### src/rtl/mac_rx_deserializer.sv
// Serial MAC link receiver: recovers start/data/stop framed bytes from the idle-high
// line and presents them through a one-entry valid/ready holding register.
module mac_rx_deserializer #(
  parameter int unsigned DATA_W       = 8,
  parameter int unsigned CLKS_PER_BIT = 4
) (
  input  logic              clk,
  input  logic              reset,
  input  logic              mac_rx,
  output logic [DATA_W-1:0] data_out,
  output logic              rx_valid,
  input  logic              rx_ready,
  output logic              frame_err,
  output logic              overrun,
  output logic              rx_busy
);

  localparam int unsigned HALF  = CLKS_PER_BIT / 2;
  localparam int unsigned CYC_W = $clog2(CLKS_PER_BIT) + 1;
  localparam int unsigned BIT_W = $clog2(DATA_W) + 1;

  localparam logic [CYC_W-1:0] HALF_CYC = CYC_W'(HALF - 1);
  localparam logic [CYC_W-1:0] LAST_CYC = CYC_W'(CLKS_PER_BIT - 1);
  localparam logic [BIT_W-1:0] LAST_BIT = BIT_W'(DATA_W - 1);

  typedef enum logic [2:0] {
    IDLE,
    START,
    DATA,
    STOP,
    WAIT_IDLE
  } state_t;

  state_t            state;
  logic [CYC_W-1:0]  cyc;
  logic [BIT_W-1:0]  bit_cnt;
  logic [DATA_W-1:0] shreg;
  logic              sync1;
  logic              rxs;

  // Two-flop synchronizer; resets to the idle (high) line level.
  always_ff @(posedge clk) begin
    if (reset) begin
      sync1 <= 1'b1;
      rxs   <= 1'b1;
    end else begin
      sync1 <= mac_rx;
      rxs   <= sync1;
    end
  end

  // Frame FSM with registered delivery, flag pulses and busy indication.
  always_ff @(posedge clk) begin
    if (reset) begin
      state     <= IDLE;
      cyc       <= '0;
      bit_cnt   <= '0;
      shreg     <= '0;
      data_out  <= '0;
      rx_valid  <= 1'b0;
      frame_err <= 1'b0;
      overrun   <= 1'b0;
      rx_busy   <= 1'b0;
    end else begin
      frame_err <= 1'b0;
      overrun   <= 1'b0;
      if (rx_valid && rx_ready) begin
        rx_valid <= 1'b0;
      end

      case (state)
        IDLE: begin
          if (!rxs) begin
            state   <= START;
            cyc     <= '0;
            bit_cnt <= '0;
            rx_busy <= 1'b1;
          end
        end

        START: begin
          if (cyc == HALF_CYC) begin
            cyc     <= '0;
            bit_cnt <= '0;
            if (!rxs) begin
              state <= DATA;
            end else begin
              state   <= IDLE;
              rx_busy <= 1'b0;
            end
          end else begin
            cyc <= cyc + CYC_W'(1);
          end
        end

        DATA: begin
          if (cyc == LAST_CYC) begin
            cyc   <= '0;
            shreg <= DATA_W'({rxs, shreg} >> 1);
            if (bit_cnt == LAST_BIT) begin
              state   <= STOP;
              bit_cnt <= '0;
            end else begin
              bit_cnt <= bit_cnt + BIT_W'(1);
            end
          end else begin
            cyc <= cyc + CYC_W'(1);
          end
        end

        STOP: begin
          if (cyc == LAST_CYC) begin
            cyc     <= '0;
            bit_cnt <= '0;
            if (rxs) begin
              state   <= IDLE;
              rx_busy <= 1'b0;
              // Load when empty or being popped this cycle; otherwise drop the byte.
              if (!rx_valid || rx_ready) begin
                data_out <= shreg;
                rx_valid <= 1'b1;
              end else begin
                overrun <= 1'b1;
              end
            end else begin
              state     <= WAIT_IDLE;
              frame_err <= 1'b1;
            end
          end else begin
            cyc <= cyc + CYC_W'(1);
          end
        end

        WAIT_IDLE: begin
          if (rxs) begin
            state   <= IDLE;
            cyc     <= '0;
            bit_cnt <= '0;
            rx_busy <= 1'b0;
          end
        end

        default: begin
          state   <= IDLE;
          cyc     <= '0;
          bit_cnt <= '0;
          rx_busy <= 1'b0;
        end
      endcase
    end
  end

endmodule
### config.mk
export PLATFORM = asap7
export DESIGN_NAME = mac_rx_deserializer
export DESIGN_NICKNAME = d
export VERILOG_FILES = /design/src/rtl/mac_rx_deserializer.sv
export SDC_FILE = /design/constraint.sdc
export NUM_CORES = 1
export LEC_CHECK = 0
export CAP_MARGIN = 20
export CORE_UTILIZATION = 55
export CORNER = BC
export CTS_CLUSTER_DIAMETER = 5
export DETAILED_ROUTE_END_ITERATION = 8
export DONT_BUFFER_PORTS = 1
export GPL_TIMING_DRIVEN = 0
export PLACE_DENSITY = 0.77
export SYNTH_ARGS = -nofsm -noshare
export SYNTH_HDL_FRONTEND = slang
export SYNTH_SLANG_ARGS = --single-unit
### constraint.sdc
# times in ps, capacitances in fF
create_clock -name clk -period 181 [get_ports clk]
set_input_delay 27.15 -clock clk [delete_from_list [all_inputs] [get_ports clk]]
set_output_delay 27.15 -clock clk [all_outputs]
set_load 2 [all_outputs]
=== Word-level counts from Yosys, hierarchy flattened ===
Index checks and enable logic that the tools add are counted.

* Output and inout bits: 12
* Logic and storage cells: 75
* Register bits after elaboration: 32
* Input bits: 4

* Eq/ne operators: 13
* Reduce and logical (&&, ||, !) cells: 13
* Add/sub/neg operators: 2
* Bitwise logic cells: 4
* Mux-type cells: 32

{| class="wikitable"
|+ Operators by type and width
! kind !! count
|-
| 3-bit two-way mux || 10
|-
| 4-bit two-way mux || 6
|-
| 4-bit one-hot mux with 5 select lines || 1
|-
| 3-bit one-hot mux with 5 select lines || 1
|-
| 2-bit != test (second input constant) || 6
|-
| 3-bit one-hot mux with 4 select lines || 1
|-
| 1-bit two-way mux || 11
|-
| 3-bit by 2-bit == test with 1-bit output (second input constant) || 3
|-
| 4-bit AND reduction || 2
|-
| 3-bit by 1-bit == test with 1-bit output (second input constant) || 2
|-
| 6-bit AND reduction || 1
|-
| 1-bit one-hot mux with 5 select lines || 1
|-
| 5-bit AND reduction || 1
|-
| 4-bit by 1-bit adder with 4-bit output (second input constant) || 1
|-
| 4-bit by 3-bit == test with 1-bit output (second input constant) || 1
|-
| 1-bit inverter || 4
|-
| 2-bit AND reduction || 2
|-
| 4-bit OR reduction || 1
|-
| 3-bit by 1-bit adder with 3-bit output (second input constant) || 1
|-
| 3-bit == test (second input constant) || 1
|-
| 3-bit logical NOT || 1
|-
| 3-bit OR reduction || 1
|-
| 2-bit two-way mux || 1
|-
| 2-bit OR reduction || 1
|-
| 3 further kinds || 3
|}

=== Longest topological paths before layout ===
Gate-level depths: netlist of run 1.

* Depth after elaboration: 6
* Gate-level depth with buffers: 7
* Depth with buffers taken out: 5

=== Least setup slack after synthesis of run 1 ===
No wires, ideal clock.

* Path kind: register -> register
* Start point: register state[0]
* End point: register data_out[0]
* Arrival: 163.5 ps
* Setup time: 15.2 ps
* Buffers on the path: 2
* Required time: 165.8 ps
* Cell stages (with the launch flop): 8
* Period minus slack after synthesis: 178.7 ps
* Slack: 2.3 ps
* Cells stage by stage: DFFHQNx1 INVx2 NAND2x1 OR5x1 BUFx6f BUFx6f NAND2x1 OA211x2

* Longest elaborated chain between the ends: 2

{| class="wikitable"
|+ RTL lines
! item !! RTL line !! text
|-
| start, declared || 34 || <nowiki>state_t state;</nowiki>
|-
| start signal, assigned || 55 || <nowiki>state <= IDLE;</nowiki>
|-
| start signal, assigned || 74 || <nowiki>state <= START;</nowiki>
|-
| start signal, assigned || 86 || <nowiki>state <= DATA;</nowiki>
|-
| 3-bit by 2-bit == test with 1-bit output || 71 || <nowiki>case (state)</nowiki>
|-
| 4-bit AND reduction (no source line) || n/a ||
|-
| end signal, assigned || 120 || <nowiki>data_out <= shreg;</nowiki>
|-
| end, declared || 10 || <nowiki>output logic [DATA_W-1:0] data_out,</nowiki>
|}

No other way between the ends.
A chain may end at the register's enable or synchronous reset.

=== Final worst setup path of run 1 ===
* Start point: register cyc[0]
* End point: register bit_cnt[2]

* Longest elaborated chain between the ends: 3
* Elaborated cells on any way between the ends: 6
* Classes of those cells: eq/ne (5); reduce/logical (1)

{| class="wikitable"
|+ RTL lines
! item !! RTL line !! text
|-
| start, declared || 35 || <nowiki>logic [CYC_W-1:0] cyc;</nowiki>
|-
| start signal, assigned || 92 || <nowiki>cyc <= cyc + CYC_W'(1);</nowiki>
|-
| start signal, assigned || 107 || <nowiki>cyc <= cyc + CYC_W'(1);</nowiki>
|-
| start signal, assigned || 130 || <nowiki>cyc <= cyc + CYC_W'(1);</nowiki>
|-
| 3-bit by 2-bit == test with 1-bit output / 3-bit by 1-bit == test with 1-bit output (equally long branches) || 97, 112, 82 ||
|-
| 2-bit != test (no source line) || n/a ||
|-
| 5-bit AND reduction (no source line) (*) || n/a ||
|-
| end signal, assigned || 104 || <nowiki>bit_cnt <= bit_cnt + BIT_W'(1);</nowiki>
|-
| end, declared || 36 || <nowiki>logic [BIT_W-1:0] bit_cnt;</nowiki>
|}

Mark *: on every way between the ends. The rest lies on a longest branch, timed or not.

==> summary.md, run 1 <==
| Metric | Value |
|---|---|
| FFs w/ async S/R, synth | `0%` |
| Clock Latency Late Sink | `37 ps` |
| Hold Crit Class | `input pin to flop` |
| Critical Path AT | `approximately 210 ps` |
| Mean routed wirelength per cell | `about 1.5 µm` |
| Synth Warn # | `1` |
| Crit path capture | `bit_cnt[2]` |
| Design Power | `~0.85 mW` |
| CTS tree | `done` |
| Remaining DRCs | `0` |
| DR top layer | `M5` |
| Simple-Gate Fraction of Synth Area | `24.4%` |
| Final Cycle Share | `99.1%` |
| Core box area | `~40 µm²` |
| Chip width | `~8.3 µm` |
| Cell Area, Synth | `21.9 µm²` |
| Combinational power share | `37.1%` |
| Leading area contributor after synthesis | `DFFHQNx1` |
| Clock sink total | `32` |
| Setup CP Type | `flop to flop` |
| H-tree levels | `2` |
| Synth Instances | `171` |
| Post-Syn Nets | `between 150 and 200` |
| Netlist cell types | `34` |
| M4 WL | `approximately 23 µm` |
| DIE AREA | `about 69 µm²` |
| Pwr dens | `33400 nW/µm²` |
| Post-Route Skew | `just over 3 ps` |
| Clk buf depth | `2` |
| Crit start category | `flop` |
| Launch point of the worst reg-to-reg path | `cyc[0]` |
| Seq pwr share | `between 30 and 40%` |
| CTS Buf Count | `5` |
| Die span in y | `between 8 and 9 µm` |
| Fin nets | `between 150 and 200` |
| Area Growth Syn to Fin | `16.3%` |
| R2R depth | `5` |
| Slew HR | `86.5%` |
| Post-route antenna net violation count | `0` |
| Share of layout cells above drive strength 1 | `around 38%` |
| Reg2Reg Capture Point | `bit_cnt[2]` |
| Clk pin slew, worst setup/hold paths | `22 ps` |
| 1st-iter DRT viols | `6` |
| Final GP Congestion | `0.469` |
| Unrepaired setup endpoints after global routing | `false` |
| Area contributors post-synth | `DFFHQNx1, OA211x2, NAND2x1, INVx1, AND3x1` |
| # IOs | `16` |
| XOR/XNOR share of the synthesized area | `between 1 and 1.5%` |
| DP Wirelength | `251 µm` |
| R2r setup slk | `2 ps` |
| Achievable clock frequency | `5.58 GHz` |
| Clk network pwr share | `approximately 26%` |
| Post-synthesis sequential area ratio | `between 40% and 50%` |
| Max Cap Violations | `0` |
| Most used DFF post-synth | `DFFHQNx1` |
| Status | `finished clean` |
| GRT Resource Usage Total | `about 6.7%` |
| Adder-cell share of the synthesized area | `0%` |
| Total number of vias | `1477` |
| Int Power | `between 0.5 and 0.6 mW` |
| Pleak | `~17 nW` |
| Max FO, Critical Path | `5` |
| Initial core utilization | `a little under three fifths` |
| Critical path launch point | `cyc[0]` |
| Count of final hold-check violations | `0` |
| Yosys top cell area share | `~43%` |
| Hold slack | `between 2 and 3 ps` |
| Number of global-route vias before repair | `1372` |
| Slew Viols, Final | `0` |
| Switching Share | `around a third` |
| Largest family of logic cells by synthesized area | `simple AND/OR/NAND/NOR gates` |
| Compound-Gate Fraction of Synth Area | `between 20% and 30%` |
| Pre-antenna DRT Iters | `2` |
| DR vias/cell | `about 6.3` |
| Worst vdd ir | `9.96 mV` |
| P_sw | `between 0.2 and 0.3 mW` |
| Final setup violation count | `0` |
| #FFs+latches synth | `32` |
| Slew at the pin with the worst max-slew slack | `around 43 ps` |
| First-pass GRT wire length | `between 500 and 600 µm` |
| Row count | `23` |
| CTS Root Cell | `BUFx2` |
| Worst endpoint required time | `approximately 210 ps` |
| Final WL | `353 µm` |
| Congestion Overflow GR | `0` |
| Largest net degree at the start of global routing | `11` |
| Routed M3 length | `about 180 µm` |
| Wl on M2 | `around 140 µm` |
| Endpoint class of the critical path | `flop` |
| Filler cell count | `between 150 and 200` |
| Port bufs | `0` |
| Final worst path period need | `approximately 180 ps` |
| Most common library cells after synthesis | `DFFHQNx1, INVx1, NAND2x1` |
| Antenna fix cells | `0` |
| Avg Inst Size Synth | `0.128 µm²` |
[worst min-delay path by stage]
stage	from	end	slack (ps)	depth (start not counted)
after floorplan	sync1	rxs	30	1
after global placement	sync1	rxs	31	1
after detailed placement	sync1	rxs	32	1
after CTS	mac_rx	sync1	2	2
after global routing	mac_rx	sync1	1	2
final	mac_rx	sync1	3	2
[final cells by class]
cell class                 instances  area [µm²]  share of cell area (%)
clock buffer                       8       0.948                    3.72
buffer                             7       0.714                    2.81
tap                               46        1.34                    5.27
multi-input combinational         99        10.6                    41.5
timing repair buffer              11        1.05                    4.12
sequential                        32        9.37                    36.8
inverter                          33        1.47                    5.78
[per-stage QoR]
stage / area [µm²] / util, % / worst slack [ps] / std cells / TNS (ps)
2_1_floorplan: 21.9 / - / 2.27 / 171 / 0
3_3_place_gp: 23.2 / 59.7 / -7.15 / 217 / -18.1
3_5_place_dp: 23.2 / 59.7 / -8.30 / 217 / -21.2
4_1_cts: 24.5 / 63.0 / 0.173 / 228 / 0
5_1_grt: 25.5 / 65.4 / 0.122 / 236 / 0
6_report: 25.5 / 65.4 / 1.67 / 236 / 0
[kinds of logic (layout without fill, tap and decap cells)]
kind of cell	after synthesis	after routing
and+or+nand+nor	56	56
AOI/OAI and AO/OA	41	41
buffers and inverters	40	59
DFF	32	32
xor gates and xnor gates	2	2
[registers in the layout, summed over array words and instances (netlist names)]
name and cells:
cyc 3, overrun 1, sync1 1, bit_cnt 4, rx_busy 1, shreg 8, state 3, rxs 1
rx_valid 1, frame_err 1, data_out 8
[cell usage in the layout (no fill, tap or decap), drive strengths merged]
| master | Yosys | layout |
|---|---|---|
| OA21 | 5 | 5 |
| OR2 | 4 | 4 |
| AO22 | 2 | 2 |
| AOI21 | 2 | 2 |
| AO33 | 1 | 1 |
| OA211 | 16 | 16 |
| OR5 | 1 | 1 |
| XOR2 | 1 | 1 |
| AND2 | 8 | 8 |
| OAI21 | 1 | 1 |
| AO32 | 2 | 2 |
| AND3 | 9 | 9 |
| AOI211 | 2 | 2 |
| XNOR2 | 1 | 1 |
| OR4 | 2 | 2 |
| DFFHQN | 32 | 32 |
| AO21 | 8 | 8 |
| NOR3 | 1 | 1 |
| NOR2 | 7 | 7 |
| AO221 | 2 | 2 |
| INV | 33 | 33 |
| BUF | 7 | 26 |
| NAND2 | 20 | 20 |
| OR3 | 4 | 4 |
[power groups by stage]
| stage | combinational (mW) | sequential [mW] | clock [mW] |
|---|---|---|---|
| 6_report | 0.316 | 0.317 | 0.218 |
| 5_1_grt | 0.327 | 0.318 | 0.226 |
| 4_1_cts | 0.279 | 0.317 | 0.219 |
| 3_5_place_dp | 0.262 | 0.327 | 0 |
| 3_3_place_gp | 0.258 | 0.327 | 0 |
| 2_1_floorplan | 0.242 | 0.325 | 0 |
[repair_timing]
action,4_1_cts,5_1_grt
pin swaps,0,2
hold endpoints to repair,3,0
hold buffers,2,0
setup buffers,1,8
gates resized for setup,3,4
setup endpoints to repair,3,8
[per-layer routing]
metal / global-route usage (%) / up-vias
M1: - / 601
M2: 14.1 / 784
M3: 14.0 / 74
M4: 2.13 / 18
M5: 2.56 / 0
M6: 0 / 0
M7: 0 / -
[worst max-delay path, cell delays in order (launching register included)]
cell,delay [ps]
DFFHQNx2,51
BUFx3,18
OR3x1,29
AO221x2,37
NOR2x2,11
AO33x2,23
Note: power is estimated with default switching activity, not from simulation.
==> run 2: changes to the inputs <==
--- a/config.mk
+++ b/config.mk
@@ -6,6 +6,7 @@
 export NUM_CORES = 1
 export LEC_CHECK = 0
 export CAP_MARGIN = 20
+export CORE_MARGIN = 1.5
 export CORE_UTILIZATION = 55
 export CORNER = BC
 export CTS_CLUSTER_DIAMETER = 5
==> summary.md, run 2 (synthesis results as in run 1) <==
| Metric | Value |
|---|---|
| Final setup violation count | `0 (unchanged)` |
| Final Cycle Share | `96.7% (was 99.1%)` |
| 1st-iter DRT viols | `65 (was 6)` |
| Final GP Congestion | `0.507 (was 0.469)` |
| Max FO, Critical Path | `10 (was 5)` |
| Hold Crit Class | `input pin to flop (unchanged)` |
| Share of layout cells above drive strength 1 | `37.0% (was 37.9%)` |
| Remaining DRCs | `0 (unchanged)` |
| Slew HR | `86.7% (was 86.5%)` |
| Slew Viols, Final | `0 (unchanged)` |
| Clk pin slew, worst setup/hold paths | `22 ps (about the same)` |
| Total number of vias | `1463 (was 1477)` |
| Post-Route Skew | `2.98 ps (was 3.02 ps)` |
| Final WL | `339 µm (was 353 µm)` |
| Combinational power share | `37.9% (was 37.1%)` |
| CTS tree | `done (unchanged)` |
| Count of final hold-check violations | `0 (unchanged)` |
| Die span in y | `9.31 µm (was 8.31 µm)` |
| Achievable clock frequency | `5.71 GHz (was 5.58 GHz)` |
| Chip width | `9.31 µm (was 8.31 µm)` |
| P_sw | `0.257 mW (was 0.269 mW)` |
| Area Growth Syn to Fin | `13.3% (was 16.3%)` |
| Mean routed wirelength per cell | `1.45 µm (was 1.50 µm)` |
| Row count | `22 (was 23)` |
| Final worst path period need | `175 ps (was 179 ps)` |
| Endpoint class of the critical path | `flop (unchanged)` |
| Seq pwr share | `41.1% (was 37.3%)` |
| Setup CP Type | `flop to flop (unchanged)` |
| Unrepaired setup endpoints after global routing | `false (unchanged)` |
| M4 WL | `28 µm (was 23 µm)` |
| Pwr dens | `30700 nW/µm² (was 33400 nW/µm²)` |
| Int Power | `0.503 mW (was 0.581 mW)` |
| Wl on M2 | `146 µm (was 135 µm)` |
| Max Cap Violations | `0 (unchanged)` |
| Worst endpoint required time | `211 ps (was 210 ps)` |
| Post-layout util | `66.6% (was 65.4%)` |
| CTS Root Cell | `BUFx2 (unchanged)` |
| Most common cell after layout, fill and taps aside | `INVx1 (unchanged)` |
| Antenna fix cells | `0 (unchanged)` |
| GRT Resource Usage Total | `4.91% (was 6.73%)` |
| H-tree levels | `2 (unchanged)` |
| Port bufs | `0 (unchanged)` |
| Core box area | `37.2 µm² (was 38.9 µm²)` |
| Congestion Overflow GR | `0 (unchanged)` |
| Initial core utilization | `58.8% (was 56.3%)` |
| DIE AREA | `86.6 µm² (was 69.0 µm²)` |
| CTS Buf Count | `5 (unchanged)` |
| DP Wirelength | `248 µm (was 251 µm)` |
| Largest net degree at the start of global routing | `11 (unchanged)` |
| Critical Path AT | `205 ps (was 208 ps)` |
| Multi-input logic area | `10.4 µm² (was 10.6 µm²)` |
| Clock sink total | `32 (unchanged)` |
| Fin nets | `192 (was 193)` |
| Status | `finished clean (unchanged)` |
| Worst vdd ir | `7.84 mV (was 9.96 mV)` |
| DR top layer | `M5 (unchanged)` |
| Biggest regs | `data_out x8, shreg x8, bit_cnt x4 (unchanged)` |
| Pre-antenna DRT Iters | `2 (unchanged)` |
| Clk network pwr share | `21.0% (was 25.6%)` |
| DR vias/cell | `6.28 (was 6.26)` |
| Design Power | `0.760 mW (was 0.851 mW)` |
| Post-route antenna net violation count | `0 (unchanged)` |
| # IOs | `16 (unchanged)` |
| Clk buf depth | `2 (unchanged)` |
| Clock Latency Late Sink | `37 ps (about the same)` |
| Most frequent cells in the layout | `INVx1, DFFHQNx1, NAND2x1 (unchanged)` |
| Switching Share | `33.8% (was 31.7%)` |
| Crit start category | `flop (unchanged)` |
| Slew at the pin with the worst max-slew slack | `42.5 ps (was 43.1 ps)` |
| FF/Latch Area | `9.37 µm² (unchanged)` |
| Number of global-route vias before repair | `1337 (was 1372)` |
| First-pass GRT wire length | `559 µm (was 594 µm)` |
| Routed M3 length | `154 µm (was 182 µm)` |
| Pleak | `16.7 nW (was 17.5 nW)` |
| Filler cell count | `182 (was 197)` |
[run 2: routing by layer]
metal / track usage, % / up-vias
M1: - / 599
M2: 11.0 / 772
M3: 9.38 / 78
M4: 1.82 / 14
M5: 1.74 / 0
M6: 0 / 0
M7: 0 / -
[run 2: power groups by stage]
stage               registers [mW]  clock network (mW)  logic (mW)
global placement             0.326                   0       0.259
CTS                          0.313               0.162       0.281
detailed placement           0.327                   0       0.261
floorplan                    0.325                   0       0.242
global route                 0.314               0.167       0.300
finish                       0.312               0.159       0.288
[run 2: repair_timing]
item | 4_1_cts | 5_1_grt
hold buffers | 2 | 0
endpoints found under the setup margin | 3 | 5
pin swaps | 0 | 1
setup buffers | 2 | 6
resized for setup | 3 | 1
endpoints found under the hold margin | 3 | 0
[run 2: layout make-up]
type / count / area share, %
plain buffers: 7 / 2.88
clock buffers: 7 / 2.41
clock inverters: 1 / 0.294
repair buffers: 10 / 3.41
multi-input cells: 99 / 42.1
inverters: 33 / 5.88
flip-flops and latches: 32 / 37.8
well taps: 44 / 5.18
[run 2: critical path: stages, from the launching register on]
cell and delay (ps):
DFFHQNx2 51, NOR2x2 13, NAND2x1 10, OR5x1 34, BUFx6f 16, BUFx6f 15, NAND2x1 8, OA211x2 20
[run 2: final timing paths]
check	startpoint	to	slack, ps	depth (start not counted)
worst max register to register	cyc[0]	data_out[0]	6	7
worst min register to register	sync1	rxs	33	1
worst max-delay path	cyc[0]	data_out[0]	6	7
worst min-delay path	mac_rx	sync1	3	2
[run 2: per-stage QoR]
| stage | instance area, µm² | hold slack [ps] | instances | TNS (ps) | setup WS, ps |
|---|---|---|---|---|---|
| final | 24.8 | 2.53 | 233 | 0 | 5.91 |
| after global routing | 24.8 | 1.06 | 233 | 0 | 1.06 |
| after CTS | 24.2 | 2.09 | 227 | 0 | 2.20 |
| after detailed placement | 23.2 | 30.8 | 215 | -22.5 | -7.52 |
| after global placement | 23.2 | 31.5 | 215 | -18.3 | -6.58 |
| after floorplan | 21.9 | 30.4 | 171 | 0 | 2.27 |
